`config.mk`:
```
export PLATFORM = asap7
export DESIGN_NAME = reorder_buffer_flat
export DESIGN_NICKNAME = d
export VERILOG_FILES = /design/src/rtl/reorder_buffer_pkg.sv /design/src/rtl/reorder_buffer_if.sv /design/src/rtl/reorder_buffer.sv /design/src/flat_wrapper.sv
export SDC_FILE = /design/constraint.sdc
export NUM_CORES = 1
export LEC_CHECK = 0
export ABC_AREA = 1
export BUFFER_PORTS_ARGS = -buffer_cell BUFx2_ASAP7_75t_R
export CORE_ASPECT_RATIO = 1.5
export CORE_MARGIN = 2
export CORE_UTILIZATION = 50
export CORNER = TC
export DETAILED_ROUTE_END_ITERATION = 10
export GPL_TIMING_DRIVEN = 0
export PLACE_DENSITY = 0.69
export SKIP_LAST_GASP = 1
export SLEW_MARGIN = 25
export SYNTH_ARGS = -nofsm -noshare
export SYNTH_HDL_FRONTEND = slang
export SYNTH_SLANG_ARGS = --single-unit
```
`constraint.sdc`:
```
# times in ps, capacitances in fF
create_clock -name clk -period 1300 [get_ports clk]
set_input_delay 130 -clock clk [delete_from_list [all_inputs] [get_ports clk]]
set_output_delay 130 -clock clk [all_outputs]
set_load 2 [all_outputs]
```
`src/rtl/reorder_buffer_pkg.sv`:
```
// Shared reorder-buffer sizing and per-entry status flags. Imported by the ROB,
// its interface, and anything that carries a rob_addr (e.g. execution_buffer).
package reorder_buffer_pkg;

    localparam int ROB_DEPTH = 16;
    localparam int PHYS_REGS = 64;
    localparam int ROB_AW    = $clog2(ROB_DEPTH);
    localparam int PREG_W    = $clog2(PHYS_REGS);

    typedef struct packed {
        logic valid;
        logic done;
        logic use_rw;
        logic is_branch;
        logic mispredict;
    } rob_entry_t;

endpackage

```
`src/rtl/reorder_buffer_if.sv`:
```
// Dispatch/execute/commit signal bundle for the reorder buffer.
// master = dispatch+execute side, slave = the ROB itself.
interface reorder_buffer_if
    import reorder_buffer_pkg::*;
#(
    parameter int L         = ROB_DEPTH,
    parameter int NUM_D_REG = PHYS_REGS
);
    localparam int AW = $clog2(L);
    localparam int PW = $clog2(NUM_D_REG);

    logic          alloc_valid;
    logic          alloc_ready;
    logic [AW-1:0] alloc_rob_addr;
    logic          alloc_use_rw;
    logic [PW-1:0] alloc_rw_addr;
    logic [PW-1:0] alloc_prev_rw_addr;
    logic          alloc_is_branch;

    logic          complete_valid;
    logic [AW-1:0] complete_rob_addr;
    logic          complete_mispredict;

    logic          commit_valid;
    logic [AW-1:0] commit_rob_addr;
    logic          commit_use_rw;
    logic [PW-1:0] commit_free_addr;
    logic          flush;
    logic          empty;

    modport master (
        output alloc_valid, alloc_use_rw, alloc_rw_addr, alloc_prev_rw_addr, alloc_is_branch,
        output complete_valid, complete_rob_addr, complete_mispredict,
        input  alloc_ready, alloc_rob_addr,
        input  commit_valid, commit_rob_addr, commit_use_rw, commit_free_addr, flush, empty
    );

    modport slave (
        input  alloc_valid, alloc_use_rw, alloc_rw_addr, alloc_prev_rw_addr, alloc_is_branch,
        input  complete_valid, complete_rob_addr, complete_mispredict,
        output alloc_ready, alloc_rob_addr,
        output commit_valid, commit_rob_addr, commit_use_rw, commit_free_addr, flush, empty
    );

endinterface

```
`src/rtl/reorder_buffer.sv`:
```
// In-order retirement queue: allocate at tail, mark done by index, retire from head.
// A mispredicted branch reaching the head commits and then flushes everything.
module reorder_buffer
    import reorder_buffer_pkg::*;
#(
    parameter int L         = ROB_DEPTH,
    parameter int NUM_D_REG = PHYS_REGS
) (
    input logic            clk,
    input logic            rst,
    reorder_buffer_if.slave rob
);
    localparam int AW = $clog2(L);
    localparam int PW = $clog2(NUM_D_REG);
    localparam logic [AW:0] FULL_COUNT = (AW + 1)'(L);

    rob_entry_t    entries [L];
    logic [PW-1:0] prev_rw [L];
    logic [AW-1:0] head;
    logic [AW-1:0] tail;
    logic [AW:0]   count;

    logic alloc_fire;
    logic commit_fire;
    logic flush_now;

    assign commit_fire = entries[head].valid & entries[head].done;
    assign flush_now   = commit_fire & entries[head].mispredict;
    // Registered count only: a commit in the same cycle does not open a slot when full.
    assign alloc_fire  = rob.alloc_valid & (count != FULL_COUNT) & ~flush_now;

    assign rob.alloc_ready      = (count != FULL_COUNT) & ~flush_now;
    assign rob.alloc_rob_addr   = tail;
    assign rob.commit_valid     = commit_fire;
    assign rob.commit_rob_addr  = head;
    assign rob.commit_use_rw    = entries[head].use_rw;
    assign rob.commit_free_addr = prev_rw[head];
    assign rob.flush            = flush_now;
    assign rob.empty            = (count == '0);

    always_ff @(posedge clk) begin
        if (rst || flush_now) begin
            for (int unsigned i = 0; i < L; i++) begin
                entries[i] <= '0;
            end
            head  <= '0;
            tail  <= '0;
            count <= '0;
        end else begin
            if (rob.complete_valid && entries[rob.complete_rob_addr].valid) begin
                entries[rob.complete_rob_addr].done       <= 1'b1;
                entries[rob.complete_rob_addr].mispredict <=
                    rob.complete_mispredict & entries[rob.complete_rob_addr].is_branch;
            end
            if (commit_fire) begin
                entries[head].valid <= 1'b0;
                head                <= head + 1'b1;
            end
            // Placed last so a fresh allocation always starts with done = 0.
            if (alloc_fire) begin
                entries[tail] <= '{valid: 1'b1, done: 1'b0, use_rw: rob.alloc_use_rw,
                                   is_branch: rob.alloc_is_branch, mispredict: 1'b0};
                prev_rw[tail] <= rob.alloc_prev_rw_addr;
                tail          <= tail + 1'b1;
            end
            count <= count + {{AW{1'b0}}, alloc_fire} - {{AW{1'b0}}, commit_fire};
        end
    end

endmodule
```
`src/flat_wrapper.sv`:
```
// flat-port wrapper written by rule: the top's interface ports become plain ports
module reorder_buffer_flat import reorder_buffer_pkg::*;
#(
    parameter int L         = ROB_DEPTH,
    parameter int NUM_D_REG = PHYS_REGS
)
  (clk, rst, rob_alloc_valid, rob_alloc_use_rw, rob_alloc_rw_addr, rob_alloc_prev_rw_addr, rob_alloc_is_branch, rob_complete_valid, rob_complete_rob_addr, rob_complete_mispredict, rob_alloc_ready, rob_alloc_rob_addr, rob_commit_valid, rob_commit_rob_addr, rob_commit_use_rw, rob_commit_free_addr, rob_flush, rob_empty);
  reorder_buffer_if #(.L(L), .NUM_D_REG(NUM_D_REG)) rob_i ();
  input logic clk;
  input logic rst;
  input wire logic [$bits(rob_i.alloc_valid)-1:0] rob_alloc_valid;
  input wire logic [$bits(rob_i.alloc_use_rw)-1:0] rob_alloc_use_rw;
  input wire logic [$bits(rob_i.alloc_rw_addr)-1:0] rob_alloc_rw_addr;
  input wire logic [$bits(rob_i.alloc_prev_rw_addr)-1:0] rob_alloc_prev_rw_addr;
  input wire logic [$bits(rob_i.alloc_is_branch)-1:0] rob_alloc_is_branch;
  input wire logic [$bits(rob_i.complete_valid)-1:0] rob_complete_valid;
  input wire logic [$bits(rob_i.complete_rob_addr)-1:0] rob_complete_rob_addr;
  input wire logic [$bits(rob_i.complete_mispredict)-1:0] rob_complete_mispredict;
  output wire logic [$bits(rob_i.alloc_ready)-1:0] rob_alloc_ready;
  output wire logic [$bits(rob_i.alloc_rob_addr)-1:0] rob_alloc_rob_addr;
  output wire logic [$bits(rob_i.commit_valid)-1:0] rob_commit_valid;
  output wire logic [$bits(rob_i.commit_rob_addr)-1:0] rob_commit_rob_addr;
  output wire logic [$bits(rob_i.commit_use_rw)-1:0] rob_commit_use_rw;
  output wire logic [$bits(rob_i.commit_free_addr)-1:0] rob_commit_free_addr;
  output wire logic [$bits(rob_i.flush)-1:0] rob_flush;
  output wire logic [$bits(rob_i.empty)-1:0] rob_empty;
  assign rob_i.alloc_valid = rob_alloc_valid;
  assign rob_i.alloc_use_rw = rob_alloc_use_rw;
  assign rob_i.alloc_rw_addr = rob_alloc_rw_addr;
  assign rob_i.alloc_prev_rw_addr = rob_alloc_prev_rw_addr;
  assign rob_i.alloc_is_branch = rob_alloc_is_branch;
  assign rob_i.complete_valid = rob_complete_valid;
  assign rob_i.complete_rob_addr = rob_complete_rob_addr;
  assign rob_i.complete_mispredict = rob_complete_mispredict;
  assign rob_alloc_ready = rob_i.alloc_ready;
  assign rob_alloc_rob_addr = rob_i.alloc_rob_addr;
  assign rob_commit_valid = rob_i.commit_valid;
  assign rob_commit_rob_addr = rob_i.commit_rob_addr;
  assign rob_commit_use_rw = rob_i.commit_use_rw;
  assign rob_commit_free_addr = rob_i.commit_free_addr;
  assign rob_flush = rob_i.flush;
  assign rob_empty = rob_i.empty;
  reorder_buffer #(.L(L), .NUM_D_REG(NUM_D_REG)) u_core (.clk(clk), .rst(rst), .rob(rob_i));
endmodule
```
==> impl_metrics.tcl <==
set metrics [dict create \
    grt_pass1_vias 9428 \
    synth_compound_gate_area_share_pct 27.8 \
    slew_viol_final 0 \
    clk_latency_ps 81 \
    reg2reg_to "u_core.count[4]" \
    via_count 10600 \
    synth_most_common_cell "DFFHQNx1_ASAP7_75t_R" \
    dieArea_sq_um 468 \
    synth.cells.most_frequent "DFFHQNx1_ASAP7_75t_R (193), AO21x1_ASAP7_75t_R (141), NAND2x1_ASAP7_75t_R (140), INVx1_ASAP7_75t_R (124), OAI21x1_ASAP7_75t_R (122)" \
    starting_density_of_the_core_pct 50.8 \
    nNetsFinal 1275 \
    cts-htree-levels 4 \
    critPathArrivalTime_ps 495 \
    synth_flop_cell "DFFHQNx1_ASAP7_75t_R" \
    xor_xnor_cell_area_share_of_the_yosys_netlist_pct 0.416 \
    synthArstFlopShare_pct 0 \
    grt_max_degree 17 \
    syn_avg_cell_area_sq_um 0.128 \
    path_clk_slew_ps 14 \
    min_from "u_core.entries[7][1]" \
    vias_per_cell 7.43 \
    n_antenna_cell 0 \
    nature_of_the_critical_path_startpoint "flip-flop" \
    synth.area.top_cells "DFFHQNx1_ASAP7_75t_R (36%), OAI21x1_ASAP7_75t_R (9.2%), AO21x1_ASAP7_75t_R (8.0%), NAND2x1_ASAP7_75t_R (7.9%), NOR2x1_ASAP7_75t_R (4.8%)" \
    timing_worst_setup_path_type "flip-flop to output port" \
    total_wire_length_microns 3760 \
    cts_made_buffers 17 \
    finalSetupViolations 0 \
    synth_largest_type_area_fraction_pct 36.5 \
    drt-pass1-iter-count 2 \
    die_width_microns 18.3 \
    core_area_sq_um 304 \
    worst_setup_end_kind "output port" \
    synth-seq-area-share_pct 36.5 \
    cts_hold_buf 0 \
    grt_first_pass_wirelength_microns 5520 \
    final.setup_skew_ps 7.96 \
    portBuffers 26 \
    yosys.cell_types.count 33 \
    run_status "finished clean" \
    cp.required_ps 1170 \
    fin_cells 1421 \
    post_dr_wirelength_cell_microns 2.65 \
    num-fill-cells 1601 \
    synth_area_leader_cell "DFFHQNx1_ASAP7_75t_R" \
    timing.hold.worst.class "flip-flop to flip-flop" \
    period_needed_ps 625 \
    final-hold-violation-count 0 \
    grt_util_all_layers_pct 9.64 \
    syn2layout_area_growth_pct 9.10 \
    leakage_power_summed_over_all_cells_uw 0.165 \
    place.gp.congestion 0.592 \
    chipHeight_microns 25.5 \
    synth_seq_cells 193 \
    final.period_utilization_pct 48.1 \
    cts-resized-gates 0 \
    number_of_cells_on_the_worst_hold_path 1 \
    layout-drive-gt1-share_pct 20.0 \
    synthCells 1206 \
    syn_area_sq_um 154 \
    global_route.overflow_total 0 \
    tightest_slew_ps 120 \
    max_cap_viol_count 0 \
    post_synthesis_net_count 1230 \
    synth_fa_ha_area_share_pct 0.132 \
    yosysWarningCount 1 \
    placed_cells 1390 \
    setup_tns_ps 0 \
    rsz0062_at_grt "no" \
    dp_hpwl_microns 2930 \
    postCtsSetupRepairBufs 0 \
    irDropWorstVdd_mv 1.38 \
    clock_tree_from_tritoncts "done" \
    achievable-frequency_ghz 1.60 \
    maxSlewHeadroom_pct 62.4 \
    clock_sink_count 193 \
    r2r_cells 18 \
    cts-root-buf "BUFx8_ASAP7_75t_R" \
    holdPathEnd "u_core.entries[7][1]" \
    drt_iter0_markers 157 \
    drcViolationCount 0 \
    synth_simple_gate_area_share_pct 26.6 \
    power_density_mw_per_mm2 3060 \
    core.rowCount 79 \
    max-clock-path-buffers 2 \
    ant_nets 0 \
    timing.critical_path.fanout_max 10 \
    rrSetupSlack_ps 783 \
    top_level_ports 42 \
    synth_comb_area_leader "compound AO/OA/AOI/OAI gates" \
]
through the flow:
stage	hold slack (ps)	instance area (sq um)	worst slack [ps]	power (uW)	util, %
floorplan	49.0	154	847	312	-
global placement	51.3	161	766	330	52.9
detailed placement	51.3	161	766	331	52.9
CTS	51.3	168	681	515	55.4
global route	51.9	168	659	526	55.4
finish	51.9	168	675	515	55.4
worst max-delay path: stages (launching register included):
cell and delay, ps:
DFFHQNx1_ASAP7_75t_R 51, BUFx4f_ASAP7_75t_R 31, INVx4_ASAP7_75t_R 23, BUFx3_ASAP7_75t_R 36, AOI21x1_ASAP7_75t_R 18, AOI21x1_ASAP7_75t_R 21
NAND2x1_ASAP7_75t_R 23, NAND2x1_ASAP7_75t_R 27, BUFx2_ASAP7_75t_R 41, NOR2x1_ASAP7_75t_R 44, BUFx2_ASAP7_75t_R 51, NOR2x1_ASAP7_75t_R 15
BUFx2_ASAP7_75t_R 23
cell usage in the layout, fill, tap and decap left out, types with 9 or more instances in the layout:
| master | Yosys | routed |
|---|---|---|
| BUFx3_ASAP7_75t_R | 9 | 9 |
| OR3x1_ASAP7_75t_R | 45 | 45 |
| AND2x2_ASAP7_75t_R | 24 | 24 |
| NAND3x1_ASAP7_75t_R | 44 | 44 |
| OA21x2_ASAP7_75t_R | 48 | 48 |
| NOR2x1_ASAP7_75t_R | 84 | 84 |
| AO22x1_ASAP7_75t_R | 11 | 11 |
| OAI21x1_ASAP7_75t_R | 122 | 122 |
| NAND2x1_ASAP7_75t_R | 140 | 140 |
| AOI22x1_ASAP7_75t_R | 12 | 12 |
| AOI21x1_ASAP7_75t_R | 47 | 47 |
| BUFx16f_ASAP7_75t_R | 0 | 16 |
| DFFHQNx1_ASAP7_75t_R | 193 | 193 |
| AO21x1_ASAP7_75t_R | 141 | 141 |
| INVx1_ASAP7_75t_R | 124 | 124 |
| AND3x1_ASAP7_75t_R | 20 | 20 |
| OAI22x1_ASAP7_75t_R | 9 | 9 |
| BUFx2_ASAP7_75t_R | 56 | 87 |
| NAND2x2_ASAP7_75t_R | 12 | 12 |
sequential cells by signal, summed over array words and instances (netlist names), named ones only:
register and flops:
u_core.count 5, u_core.entries 80, u_core.prev_rw 96, u_core.rob.alloc_rob_addr 4
u_core.rob.commit_rob_addr 4
power breakdown:
group | internal [uW] | switching, uW | total, uW
clock network | 119 | 69.8 | 189
logic | 48.3 | 61.7 | 110
registers | 205 | 10.0 | 215
total | 373 | 141 | 515
worst max path at each step:
stage	to	start	cells past startpoint	slack (ps)
3_5_place_dp	rob_alloc_ready	flip-flop	12	766
3_3_place_gp	rob_alloc_ready	flip-flop	12	766
6_report	rob_alloc_ready	flip-flop	12	675
4_1_cts	rob_alloc_ready	flip-flop	12	681
5_1_grt	rob_alloc_ready	flip-flop	12	659
2_1_floorplan	u_core.count[4]	flip-flop	18	847
per-layer routing:
metal | up-vias | routed length [microns] | GRT usage [%]
M7 | - | 0 | 0
M6 | 0 | 0 | 0
M5 | 0 | 88 | 2.39
M4 | 53 | 228 | 1.71
M3 | 490 | 2150 | 23.2
M2 | 5931 | 1300 | 18.7
M1 | 4081 | - | -
cell type report:
| class | count | area, sq um | share of cell area (%) |
|---|---|---|---|
| inverters | 127 | 5.66 | 3.36 |
| plain buffers | 80 | 7.70 | 4.57 |
| well taps | 158 | 4.61 | 2.74 |
| flip-flops and latches | 193 | 56.3 | 33.4 |
| clock buffers | 31 | 7.54 | 4.48 |
| repair buffers | 26 | 1.90 | 1.13 |
| multi-input cells | 806 | 84.7 | 50.3 |
cell families (layout without fill, tap and decap cells):
group | after synthesis | after routing
AOI/OAI and AO/OA | 401 | 401
xor gates and xnor gates | 4 | 4
and+or+nand+nor | 400 | 400
DFF | 193 | 193
buffers and inverters | 207 | 264
adders and majority gates | 1 | 1
(Power assumes the default switching activity.)
